===== config.mk =====
export PLATFORM = asap7
export DESIGN_NAME = mc_maindec
export DESIGN_NICKNAME = d
export VERILOG_FILES = /design/src/rtl/mips_ctrl_pkg.sv /design/src/rtl/mc_ctrl_outdec.sv /design/src/rtl/mc_maindec.sv
export SDC_FILE = /design/constraint.sdc
export NUM_CORES = 1
export LEC_CHECK = 0
export BUFFER_PORTS_ARGS = -buffer_cell BUFx2_ASAP7_75t_R
export CAP_MARGIN = 25
export CORE_ASPECT_RATIO = 0.7
export CORE_UTILIZATION = 25
export CORNER = TC
export DETAILED_ROUTE_END_ITERATION = 7
export SYNTH_ARGS = -nofsm -noshare
export SYNTH_HDL_FRONTEND = slang
export SYNTH_SLANG_ARGS = --single-unit

===== constraint.sdc =====
# times in ps, capacitances in fF
create_clock -name clk -period 260 [get_ports clk]
set_input_delay 0 -clock clk [delete_from_list [all_inputs] [get_ports clk]]
set_output_delay 0 -clock clk [all_outputs]
set_load 0.5 [all_outputs]

===== src/rtl/mips_ctrl_pkg.sv =====
// Shared encodings for the multicycle MIPS control path: opcodes, FSM states,
// ALU/mux select codes and the packed control word.
package mips_ctrl_pkg;

  localparam logic [5:0] OP_LW    = 6'b100011;
  localparam logic [5:0] OP_SW    = 6'b101011;
  localparam logic [5:0] OP_RTYPE = 6'b000000;
  localparam logic [5:0] OP_BEQ   = 6'b000100;
  localparam logic [5:0] OP_ADDI  = 6'b001000;
  localparam logic [5:0] OP_J     = 6'b000010;

  localparam logic [3:0] S_FETCH   = 4'd0;
  localparam logic [3:0] S_DECODE  = 4'd1;
  localparam logic [3:0] S_MEMADR  = 4'd2;
  localparam logic [3:0] S_MEMRD   = 4'd3;
  localparam logic [3:0] S_MEMWB   = 4'd4;
  localparam logic [3:0] S_MEMWR   = 4'd5;
  localparam logic [3:0] S_RTYPEEX = 4'd6;
  localparam logic [3:0] S_RTYPEWB = 4'd7;
  localparam logic [3:0] S_BEQEX   = 4'd8;
  localparam logic [3:0] S_ADDIEX  = 4'd9;
  localparam logic [3:0] S_ADDIWB  = 4'd10;
  localparam logic [3:0] S_JEX     = 4'd11;

  localparam logic [1:0] ALUOP_ADD   = 2'b00;
  localparam logic [1:0] ALUOP_SUB   = 2'b01;
  localparam logic [1:0] ALUOP_FUNCT = 2'b10;

  localparam logic [1:0] ALUSRCB_REG   = 2'b00;
  localparam logic [1:0] ALUSRCB_FOUR  = 2'b01;
  localparam logic [1:0] ALUSRCB_IMM   = 2'b10;
  localparam logic [1:0] ALUSRCB_IMMSH = 2'b11;

  localparam logic [1:0] PCSRC_ALURES = 2'b00;
  localparam logic [1:0] PCSRC_ALUOUT = 2'b01;
  localparam logic [1:0] PCSRC_JUMP   = 2'b10;

  typedef struct packed {
    logic       pcwrite;
    logic       branch;
    logic       memwrite;
    logic       irwrite;
    logic       regwrite;
    logic       iord;
    logic       memtoreg;
    logic       regdst;
    logic       alusrca;
    logic [1:0] alusrcb;
    logic [1:0] pcsrc;
    logic [1:0] aluop;
  } ctrl_word_t;

endpackage


===== src/rtl/mc_ctrl_outdec.sv =====
// Combinational state -> control word decode, including mem_ready handshake
// gating in FETCH and suppression of all write strobes while reset is held.
module mc_ctrl_outdec
  import mips_ctrl_pkg::*;
#(
  parameter int SW_STATE = 4
) (
  input  logic [SW_STATE-1:0] state,
  input  logic                mem_ready,
  input  logic                reset,
  output ctrl_word_t          cw
);

  always_comb begin
    cw = '0;
    case (state)
      S_FETCH: begin
        cw.alusrcb = ALUSRCB_FOUR;
        cw.aluop   = ALUOP_ADD;
        cw.pcsrc   = PCSRC_ALURES;
        cw.irwrite = mem_ready;
        cw.pcwrite = mem_ready;
      end
      S_DECODE: begin
        cw.alusrcb = ALUSRCB_IMMSH;
        cw.aluop   = ALUOP_ADD;
      end
      S_MEMADR, S_ADDIEX: begin
        cw.alusrca = 1'b1;
        cw.alusrcb = ALUSRCB_IMM;
        cw.aluop   = ALUOP_ADD;
      end
      S_MEMRD: cw.iord = 1'b1;
      S_MEMWB: begin
        cw.regwrite = 1'b1;
        cw.memtoreg = 1'b1;
      end
      S_MEMWR: begin
        cw.iord     = 1'b1;
        cw.memwrite = 1'b1;
      end
      S_RTYPEEX: begin
        cw.alusrca = 1'b1;
        cw.alusrcb = ALUSRCB_REG;
        cw.aluop   = ALUOP_FUNCT;
      end
      S_RTYPEWB: begin
        cw.regwrite = 1'b1;
        cw.regdst   = 1'b1;
      end
      S_BEQEX: begin
        cw.alusrca = 1'b1;
        cw.alusrcb = ALUSRCB_REG;
        cw.aluop   = ALUOP_SUB;
        cw.pcsrc   = PCSRC_ALUOUT;
        cw.branch  = 1'b1;
      end
      S_ADDIWB: cw.regwrite = 1'b1;
      S_JEX: begin
        cw.pcsrc   = PCSRC_JUMP;
        cw.pcwrite = 1'b1;
      end
      default: cw = '0;
    endcase

    // Reset is asynchronous, so strobes must drop in the very cycle it rises.
    if (reset) begin
      cw.pcwrite  = 1'b0;
      cw.branch   = 1'b0;
      cw.memwrite = 1'b0;
      cw.irwrite  = 1'b0;
      cw.regwrite = 1'b0;
    end
  end

endmodule


===== src/rtl/mc_maindec.sv =====
// Multicycle MIPS main control FSM: state register, opcode-driven next-state
// logic and PC write enable; the per-state control word comes from mc_ctrl_outdec.
module mc_maindec
  import mips_ctrl_pkg::*;
#(
  parameter int OPW      = 6,
  parameter int SW_STATE = 4
) (
  input  logic                clk,
  input  logic                reset,
  input  logic [OPW-1:0]      op,
  input  logic                zero,
  input  logic                mem_ready,
  output logic                pcen,
  output logic                memwrite,
  output logic                irwrite,
  output logic                regwrite,
  output logic                iord,
  output logic                memtoreg,
  output logic                regdst,
  output logic                alusrca,
  output logic [1:0]          alusrcb,
  output logic [1:0]          pcsrc,
  output logic [1:0]          aluop,
  output logic [SW_STATE-1:0] state_o
);

  logic [SW_STATE-1:0] state_q;
  logic [SW_STATE-1:0] state_d;
  ctrl_word_t          cw;

  always_comb begin
    state_d = state_q;
    case (state_q)
      S_FETCH: if (mem_ready) state_d = SW_STATE'(S_DECODE);
      S_DECODE: begin
        case (op)
          OP_LW, OP_SW: state_d = SW_STATE'(S_MEMADR);
          OP_RTYPE:     state_d = SW_STATE'(S_RTYPEEX);
          OP_BEQ:       state_d = SW_STATE'(S_BEQEX);
          OP_ADDI:      state_d = SW_STATE'(S_ADDIEX);
          OP_J:         state_d = SW_STATE'(S_JEX);
          default:      state_d = SW_STATE'(S_FETCH);
        endcase
      end
      S_MEMADR: begin
        if (op == OP_LW)      state_d = SW_STATE'(S_MEMRD);
        else if (op == OP_SW) state_d = SW_STATE'(S_MEMWR);
        else                  state_d = SW_STATE'(S_FETCH);
      end
      S_MEMRD:   if (mem_ready) state_d = SW_STATE'(S_MEMWB);
      S_MEMWR:   if (mem_ready) state_d = SW_STATE'(S_FETCH);
      S_RTYPEEX: state_d = SW_STATE'(S_RTYPEWB);
      S_ADDIEX:  state_d = SW_STATE'(S_ADDIWB);
      // Single-cycle tails and the illegal encodings all return to FETCH.
      default:   state_d = SW_STATE'(S_FETCH);
    endcase
  end

  always_ff @(posedge clk or posedge reset) begin
    if (reset) state_q <= SW_STATE'(S_FETCH);
    else       state_q <= state_d;
  end

  mc_ctrl_outdec #(
    .SW_STATE (SW_STATE)
  ) u_outdec (
    .state     (state_q),
    .mem_ready (mem_ready),
    .reset     (reset),
    .cw        (cw)
  );

  assign pcen     = cw.pcwrite | (cw.branch & zero);
  assign memwrite = cw.memwrite;
  assign irwrite  = cw.irwrite;
  assign regwrite = cw.regwrite;
  assign iord     = cw.iord;
  assign memtoreg = cw.memtoreg;
  assign regdst   = cw.regdst;
  assign alusrca  = cw.alusrca;
  assign alusrcb  = cw.alusrcb;
  assign pcsrc    = cw.pcsrc;
  assign aluop    = cw.aluop;
  assign state_o  = state_q;

endmodule

* After elaboration in Yosys (flattened, before gate mapping)
Index checks and enable logic that the tools add are counted.
** Storage, ports and cells
- Register bits after elaboration :: 4
- Bits in latches :: 0
- Memory bits (writable) :: 0
- Bits in read-only memories :: 0
- Memories kept :: 0
** Operators by class
- Add/sub/neg operators :: 0
- Multipliers :: 0
- Divide/modulo/power cells :: 0
- Magnitude comparators :: 0
- Eq/ne operators :: 19
- Shifts and indexed selects :: 0
- Multiplexer cells :: 20
- Bitwise logic cells :: 2
- Reductions and logical operators :: 8
** Operators by type and width (count)
- 4-bit case mux with 7 select lines :: 1
- 4-bit case mux with 5 select lines :: 1
- 4-bit by 3-bit == test with 1-bit output (second input constant) :: 4
- 4-bit == test (second input constant) :: 4
- 6-bit == test (second input constant) :: 2
- 4-bit 2-to-1 mux :: 3
- 4-bit by 2-bit == test with 1-bit output (second input constant) :: 2
- 1-bit 2-to-1 mux :: 8
- 2-bit case mux with 2 select lines :: 2
- 6-bit by 2-bit == test with 1-bit output (second input constant) :: 1
- 6-bit by 3-bit == test with 1-bit output (second input constant) :: 1
- 6-bit by 4-bit == test with 1-bit output (second input constant) :: 1
- 6-bit zero test :: 1
- 3-bit 2-to-1 mux :: 2
- 2-bit inequality test (second input constant) :: 3
- 2-bit case mux with 3 select lines :: 1
- 2-bit OR reduction :: 3
- 5-bit 2-to-1 mux :: 1
- 4-bit by 1-bit == test with 1-bit output (second input constant) :: 1
- 4-bit zero test :: 1
- 4-bit OR reduction :: 1
- 3-bit AND reduction :: 1
- 3-bit OR reduction :: 1
- 1-bit case mux with 2 select lines :: 1
- 2 further kinds :: 2

* Depth between registers and ports, before layout
Gate-level depths: netlist of run 1.
- Depth after elaboration :: 6
- Mapped depth :: 6
- Gate-level depth less buffers :: 5

* By module
From an unflattened synthesis of run 1, not the netlist that was laid out.
** Unflattened totals
- Cells, all modules :: 82
- Area total of the unflattened synthesis :: 9.083 µm²
** By module, submodules not included
- mc_maindec :: instances 1, cells an instance 47, area each 5.686 µm², seq. area each 1.516 µm²
- mc_ctrl_outdec :: instances 1, cells an instance 35, area each 3.397 µm², seq. area each 0.000 µm²

* Worst setup path before layout of run 1
No wires, ideal clock.
- Kind :: register to register
- From :: reg state_q[1], in the netlist state_o[1]
- To :: reg state_q[1], in the netlist state_o[1]
- Library setup time :: 18.6 ps
- Data arrival time :: 217.9 ps
- Data required time :: 241.4 ps
- Setup slack :: 23.5 ps
- Cell stages (with the launch flop) :: 6
- Buffers on the path :: 1
- Clock period less this slack :: 236.5 ps
- Path through :: DFFASRHQNx1 -> BUFx2 -> OR4x2 -> AO21x1 -> OAI21x1 -> OR2x2
** Between the ends
- Cells in the longest elaborated chain, start to end :: 3
- Elaborated cells on any way between the ends :: 12
** Ends and longest elaborated chain
- from (decl) :: RTL line mc_maindec.sv:28 : logic [SW_STATE-1:0] state_q;
- from (signal assigned) :: RTL line mc_maindec.sv:61 : if (reset) state_q <= SW_STATE'(S_FETCH);
- from (signal assigned) :: RTL line mc_maindec.sv:62 : else state_q <= state_d;
- 4-bit by 3-bit == test with 1-bit output (tied with other cells) :: RTL line mc_maindec.sv:34 : case (state_q)
- 2-bit inequality test (no source line)
- 3-bit AND reduction (no source line)
Parallel ways exist; a longest one is shown, timed or not.
A chain may end at the register's enable or synchronous reset.

* Final worst setup path of run 1
- From :: reg state_q[2], in the netlist state_o[2]
- To :: out pcen
** Between the ends
- Cells in the longest elaborated chain, start to end :: 5
- Elaborated cells on any way between the ends :: 8
** Ends and longest elaborated chain
- 4-bit == test :: RTL line mc_ctrl_outdec.sv:16 : case (state)
- 1-bit 2-to-1 mux :: RTL line mc_ctrl_outdec.sv:16
- 5-bit 2-to-1 mux (*) :: RTL line mc_ctrl_outdec.sv:67 : if (reset) begin
- 1-bit AND :: RTL line mc_maindec.sv:74 : assign pcen = cw.pcwrite | (cw.branch & zero);
- 1-bit OR (*) :: RTL line mc_maindec.sv:74
- to (decl) :: RTL line mc_maindec.sv:14 : output logic pcen,
Mark *: on every way between the ends. The rest lies on a longest branch, timed or not.

==> results of run 1 <==
==> stage by stage <==
| stage | utilization [%] | power [µW] | instance area, µm² |
|---|---|---|---|
| global route | 39.6 | 196 | 12.6 |
| CTS | 38.5 | 181 | 12.2 |
| detailed placement | 36.3 | 159 | 11.5 |
| finish | 39.6 | 187 | 12.6 |
| global placement | 36.3 | 158 | 11.5 |
| floorplan | - | 127 | 8.57 |
==> cell type report <==
class / count / area share, %
repair buffers: 41 / 25.6
well taps: 34 / 7.89
inverters: 10 / 4.52
clock buffers: 3 / 1.74
tie cells: 4 / 1.39
flip-flops and latches: 4 / 12.1
multi-input cells: 55 / 46.8
==> power by group <==
group | switching (µW) | internal [µW] | leakage, µW
combinational | 65.5 | 73.0 | 0.0117
clock | 6.85 | 11.6 | 0.000205
sequential | 8.24 | 21.5 | 0.000617
total | 80.6 | 106 | 0.0125
==> worst min-delay path: stages <==
cell and delay (ps):
BUFx2 21, OAI21x1 10, OR2x2 22
==> logic make-up after synthesis <==
kind of cell,after synthesis,share of synthesized area [%]
buffers and inverters,15,13.3
other,1,0.518
AOI/OAI and AO/OA,15,20.6
DFF,4,18.0
and+or+nand+nor,38,43.7
xor gates and xnor gates,2,3.97
==> worst max-delay path by stage <==
stage / slack [ps] / to / startpoint / cells after the start
3_3_place_gp: 17 / state_o[0]$_DFFE_PP0P_ / state_o[1]$_DFFE_PP0P_ / 5
3_5_place_dp: 16 / state_o[0]$_DFFE_PP0P_ / state_o[1]$_DFFE_PP0P_ / 5
4_1_cts: 4 / pcen / state_o[2]$_DFFE_PP0P_ / 6
5_1_grt: 0.003 / pcen / state_o[2]$_DFFE_PP0P_ / 6
6_report: 8 / pcen / state_o[2]$_DFFE_PP0P_ / 6
2_1_floorplan: 24 / state_o[1]$_DFFE_PP0P_ / state_o[1]$_DFFE_PP0P_ / 5
==> what timing repair did <==
action | in CTS | in global routing
hold buffers | 2 | 0
hold endpoints to repair | 4 | 0
setup buffers | 4 | 2
gates resized for setup | 0 | 3
setup endpoints to repair | 2 | 2
==> synth_stat cells (all sizes together) (2+ instances only) <==
cell type   n
OR2         2
OR3         5
NAND2       4
AND2        7
DFFASRHQN   4
AO21        7
OR4         2
OAI21       2
BUF         5
AND3       12
OR5         3
INV        10
AND5        2
==> metal layers <==
metal,track usage (%),up-vias,wire [µm]
M7,0,-,0
M6,0,0,0
M5,1.80,0,11
M4,1.97,18,18
M3,8.00,46,103
M2,9.96,438,82
M1,-,343,-
==> key figures, run 1 <==
Critical path
  – Startpoint types: register
  – Top cell family by delay on the critical path: flip-flops
  – WP buf/inv: 2
  – Crit-path max FO: 8
  – Crit path arrival time: 252 ps
  – CP cell instances: BUFx6f > AND2x2 > AND3x4 > AO21x1 > AO21x1 > BUFx2
  – Crit. End Element: primary output
  – Worst Reg-to-Reg Cells: 6
  – Reg2reg setup slack: 18 ps
  – CP peak stage delay: 74 ps
  – Cell mode on critical path: AO21x1
  – CP max-delay cell: DFFASRHQNx1
  – Reg2reg start: state_o[3]$_DFFE_PP0P_
  – CP required: 260 ps
  – RR Endpoint: state_o[0]$_DFFE_PP0P_
  – Setup CP Type: register to primary output

Yosys
  – Main flop type after synthesis: DFFASRHQNx1
  – Flip-flop and latch count after synthesis: 4
  – Yosys cell types: 31
  – Yosys top cell area share: 18.0%
  – Mapped Area: 8.44 µm²
  – Yosys warning total: 1
  – Asr flop ratio synth: 100%
  – Post-Syn Area per Cell: 0.113 µm²
  – Sequential element share of the synthesized area: 18.0%
  – Yosys top cell by area: DFFASRHQNx1
  – Top post-synthesis cells by area: DFFASRHQNx1, AND3x1, AND2x2
  – Number of cells produced by synthesis: 75

Timing
  – Fin worst setup slack: 8.42 ps
  – Final Slew Violations: 0
  – Clock skew: 1.42 ps
  – Relative slew slack: 80.3%
  – Final hold vios: 0
  – RSZ-0062 raised after global routing: false
  – Tcrit/Tclk final: 96.8%
  – Final setup TNS: 0 ps
  – Worst-Margin Slew: 63.0 ps
  – Setup-failing EPs final: 0
  – Fmax: 3.97 GHz
  – Fin crit period: 252 ps
  – Min Hold Slack: 7.03 ps

Global route
  – First-pass GRT wire length: 351 µm
  – Largest net degree at the start of global routing: 11
  – Vias in the first global route: 791
  – GRT Total Usage: 4.42%
  – Total grt overflow: 0

Placement
  – IO Port Bufs: 27
  – Detailed Place HPWL: 182 µm
  – Placed cells: 140
  – Setup WS pre-CTS: 15.6 ps
  – Final GP Congestion: 0.470

Routing
  – Avg Vias per Cell: 5.60
  – DR WL/cell: 1.43 µm
  – First-pass iteration count of the detailed router: 3
  – DR iter-0 viols: 18
  – # DRC: 0
  – Post-Route WL: 216 µm
  – Post-DRT Antenna Nets: 0
  – Via count: 845

Layout
  – Commonest non-fill, non-tap cells in the layout: BUFx2, AND3x1, BUFx3, AO21x1
  – Largest register FFs: 4
  – Multi-input gate area: 5.88 µm²
  – Most common cell after layout, fill and taps aside: BUFx2
  – FILL cells: 176
  – Syn-to-layout area delta: 48.9%
  – Register area: 1.52 µm²
  – Nets@finish: 129
  – Final Non-Filler Cells: 151
  – Ratio of cells with drive above 1 in the final layout: 55.6%
  – # diodes: 0

Clocking
  – H-tree levels: 1
  – CTS root buf: BUFx2
  – Clk buf depth: 2
  – CTS tree: built
  – Worst-skew pair later-pin latency: 34 ps
  – Clk slew on worst S/H paths: 10 ps
  – Num Clock Sinks: 4
  – Inserted Clock Buffers: 3

Floorplan
  – DIE WIDTH: 8.95 µm
  – Initial Util: 26.6%
  – CORE AREA: 31.7 µm²
  – Die Ht: 6.86 µm
  – Die ar.: 61.4 µm²
  – Top Ports: 28
  – Row cnt: 17

Power
  – VDD IR-drop max: 2710 µV
  – Pwr Density: 14900 nW/µm²
  – Leakage power: 0.0125 µW

Min path
  – Worst Hold Path EP: state_o[1]$_DFFE_PP0P_
  – Hold path start: op[3]
  – Hold path depth: 3
  – Worst hold path class: input pin to register

Status
  – Status: complete, no violations

Flow run
  – Max-capacitance violation count: 0
(Power assumes the default switching activity.)
==> inputs of run 2 (changes only) <==
--- a/config.mk
+++ b/config.mk
@@ -11,6 +11,8 @@
 export CORE_UTILIZATION = 25
 export CORNER = TC
 export DETAILED_ROUTE_END_ITERATION = 7
+export HOLD_SLACK_MARGIN = 8.0
+export PLACE_DENSITY = 0.58
 export SYNTH_ARGS = -nofsm -noshare
 export SYNTH_HDL_FRONTEND = slang
 export SYNTH_SLANG_ARGS = --single-unit
==> key figures, run 2 (synthesis results as in run 1) <==
Timing
  – Clock skew: 1.36 ps (was 1.42 ps)
  – Final setup TNS: 0 ps (unchanged)
  – RSZ-0062 raised after global routing: false (unchanged)
  – Fin worst setup slack: 9.11 ps (was 8.42 ps)
  – Final hold vios: 0 (unchanged)
  – Final Slew Violations: 0 (unchanged)
  – Worst-Margin Slew: 61.7 ps (was 63.0 ps)
  – Fmax: 3.99 GHz (was 3.97 GHz)
  – Tcrit/Tclk final: 96.5% (was 96.8%)
  – Fin crit period: 251 ps (was 252 ps)
  – Setup-failing EPs final: 0 (unchanged)
  – Relative slew slack: 80.7% (was 80.3%)

Floorplan
  – CORE AREA: 31.7 µm² (unchanged)
  – Top Ports: 28 (unchanged)
  – Die Ht: 6.86 µm (unchanged)
  – Initial Util: 26.6% (unchanged)
  – Die ar.: 61.4 µm² (unchanged)
  – Row cnt: 17 (unchanged)
  – DIE WIDTH: 8.95 µm (unchanged)

Placement
  – Final GP Congestion: 0.483 (was 0.470)
  – Detailed Place HPWL: 182 µm (about the same)
  – Placed cells: 140 (unchanged)
  – IO Port Bufs: 27 (unchanged)
  – Setup WS pre-CTS: 13.4 ps (was 15.6 ps)

Layout
  – Commonest non-fill, non-tap cells in the layout: BUFx2, AND3x1, BUFx3, AO21x1, AND2x2 (was BUFx2, AND3x1, BUFx3, AO21x1)
  – Nets@finish: 128 (was 129)
  – Largest register FFs: 4 (unchanged)
  – Syn-to-layout area delta: 47.0% (was 48.9%)
  – Final Non-Filler Cells: 150 (was 151)
  – Ratio of cells with drive above 1 in the final layout: 54.3% (was 55.6%)
  – # diodes: 0 (unchanged)
  – Most common cell after layout, fill and taps aside: BUFx2 (unchanged)

Status
  – Status: complete, no violations (unchanged)

Critical path
  – Crit-path max FO: 7 (was 8)
  – Worst setup endpoint: regwrite (was pcen)
  – CP required: 260 ps (about the same)
  – Worst Reg-to-Reg Cells: 6 (unchanged)
  – Reg2reg setup slack: 13 ps (was 18 ps)
  – RR Endpoint: state_o[2]$_DFFE_PP0P_ (was state_o[0]$_DFFE_PP0P_)
  – Crit. End Element: primary output (unchanged)
  – CP startpoint: state_o[3]$_DFFE_PP0P_ (was state_o[2]$_DFFE_PP0P_)
  – Startpoint types: register (unchanged)
  – Reg2reg start: state_o[2]$_DFFE_PP0P_ (was state_o[3]$_DFFE_PP0P_)
  – Setup CP Type: register to primary output (unchanged)
  – Crit path arrival time: 251 ps (was 252 ps)

Min path
  – Worst hold path class: input pin to asynchronous set/reset pin (was input pin to register)

Power
  – VDD IR-drop max: 2760 µV (was 2710 µV)
  – Pwr Density: 15400 nW/µm² (was 14900 nW/µm²)
  – Leakage power: 0.0120 µW (was 0.0125 µW)

Routing
  – First-pass iteration count of the detailed router: 2 (was 3)
  – WL M2: 92 µm (was 82 µm)
  – Routed length on M4: 26 µm (was 18 µm)
  – DR WL/cell: 1.46 µm (was 1.43 µm)
  – Post-Route WL: 219 µm (was 216 µm)
  – # DRC: 0 (unchanged)
  – Post-DRT Antenna Nets: 0 (unchanged)
  – Via count: 847 (was 845)
  – Avg Vias per Cell: 5.65 (was 5.60)
  – DR iter-0 viols: 29 (was 18)
  – M3 Routed Length: 94 µm (was 103 µm)

Clocking
  – CTS tree: built (unchanged)
  – CTS root buf: BUFx2 (unchanged)
  – H-tree levels: 1 (unchanged)
  – Worst-skew pair later-pin latency: 34 ps (about the same)
  – Clk slew on worst S/H paths: 10 ps (about the same)
  – Num Clock Sinks: 4 (unchanged)
  – Clk buf depth: 2 (unchanged)
  – Inserted Clock Buffers: 3 (unchanged)

Global route
  – First-pass GRT wire length: 362 µm (was 351 µm)
  – Gr busiest metal: M2 (unchanged)
  – Total grt overflow: 0 (unchanged)
  – Largest net degree at the start of global routing: 11 (unchanged)
  – Vias in the first global route: 812 (was 791)
  – M4 Resource Use GR: 1.29% (was 1.97%)
  – M2 Use GR: 10.8% (was 9.96%)
  – GRT Total Usage: 4.57% (was 4.42%)
  – Global Route M3 Usage: 8.47% (was 8.00%)

Flow run
  – Max-capacitance violation count: 0 (unchanged)
[run 2: cell types whose count changed in the layout (fill, tap and decap cells not counted), sizes merged]
cell	previous run	this run
BUF	44	43
[run 2: per-layer routing]
layer  part of all wire (%)  up-vias
M5                      2.7        0
M4                       12       12
M7                        0        -
M3                       43       61
M1                        -      342
M6                        0        0
M2                       42      432
[run 2: final cells by class]
| class | instances | area (µm²) |
|---|---|---|
| multi-input combinational | 55 | 5.76 |
| sequential | 4 | 1.52 |
| inverter | 10 | 0.569 |
| tie | 4 | 0.175 |
| clock buffer | 3 | 0.219 |
| timing repair buffer | 40 | 3.18 |
| fill | 171 | 19.3 |
| tap | 34 | 0.991 |
[run 2: how the worst min path moves through the flow]
| stage | startpoint | to |
|---|---|---|
| 3_5_place_dp | reset | state_o[3]$_DFFE_PP0P_ |
| 6_report | reset | state_o[1]$_DFFE_PP0P_ |
| 5_1_grt | reset | state_o[3]$_DFFE_PP0P_ |
| 3_3_place_gp | reset | state_o[3]$_DFFE_PP0P_ |
| 4_1_cts | reset | state_o[3]$_DFFE_PP0P_ |
| 2_1_floorplan | reset | state_o[0]$_DFFE_PP0P_ |
[run 2: report_power, final]
group | switching (µW) | internal (µW) | total (µW)
clock | 7.50 | 11.6 | 19.1
combinational | 68.5 | 77.1 | 146
sequential | 5.12 | 21.5 | 26.6
total | 81.1 | 110 | 191
[run 2: worst max-delay path: stages, from the launching register on]
cell	delay (ps)
DFFASRHQNx1	74
BUFx3	35
AND2x2	29
AO21x1	22
AO21x1	20
AND2x2	18
BUFx2	18
[run 2: what timing repair did]
action                                  4_1_cts  5_1_grt
hold endpoints to repair                      5        0
gates resized for setup                       0        0
hold buffers                                  3        0
setup buffers                                 3        1
endpoints found under the setup margin        2        2
[run 2: through the flow]
step / total power [µW] / cell area [µm²] / utilization, % / hold WS (ps)
floorplan: 127 / 8.57 / - / -7.65
global placement: 159 / 11.5 / 36.3 / 15.9
detailed placement: 160 / 11.5 / 36.3 / 15.5
CTS: 190 / 12.3 / 38.8 / 13.3
global route: 200 / 12.4 / 39.1 / 15.0
finish: 191 / 12.4 / 39.1 / 11.8
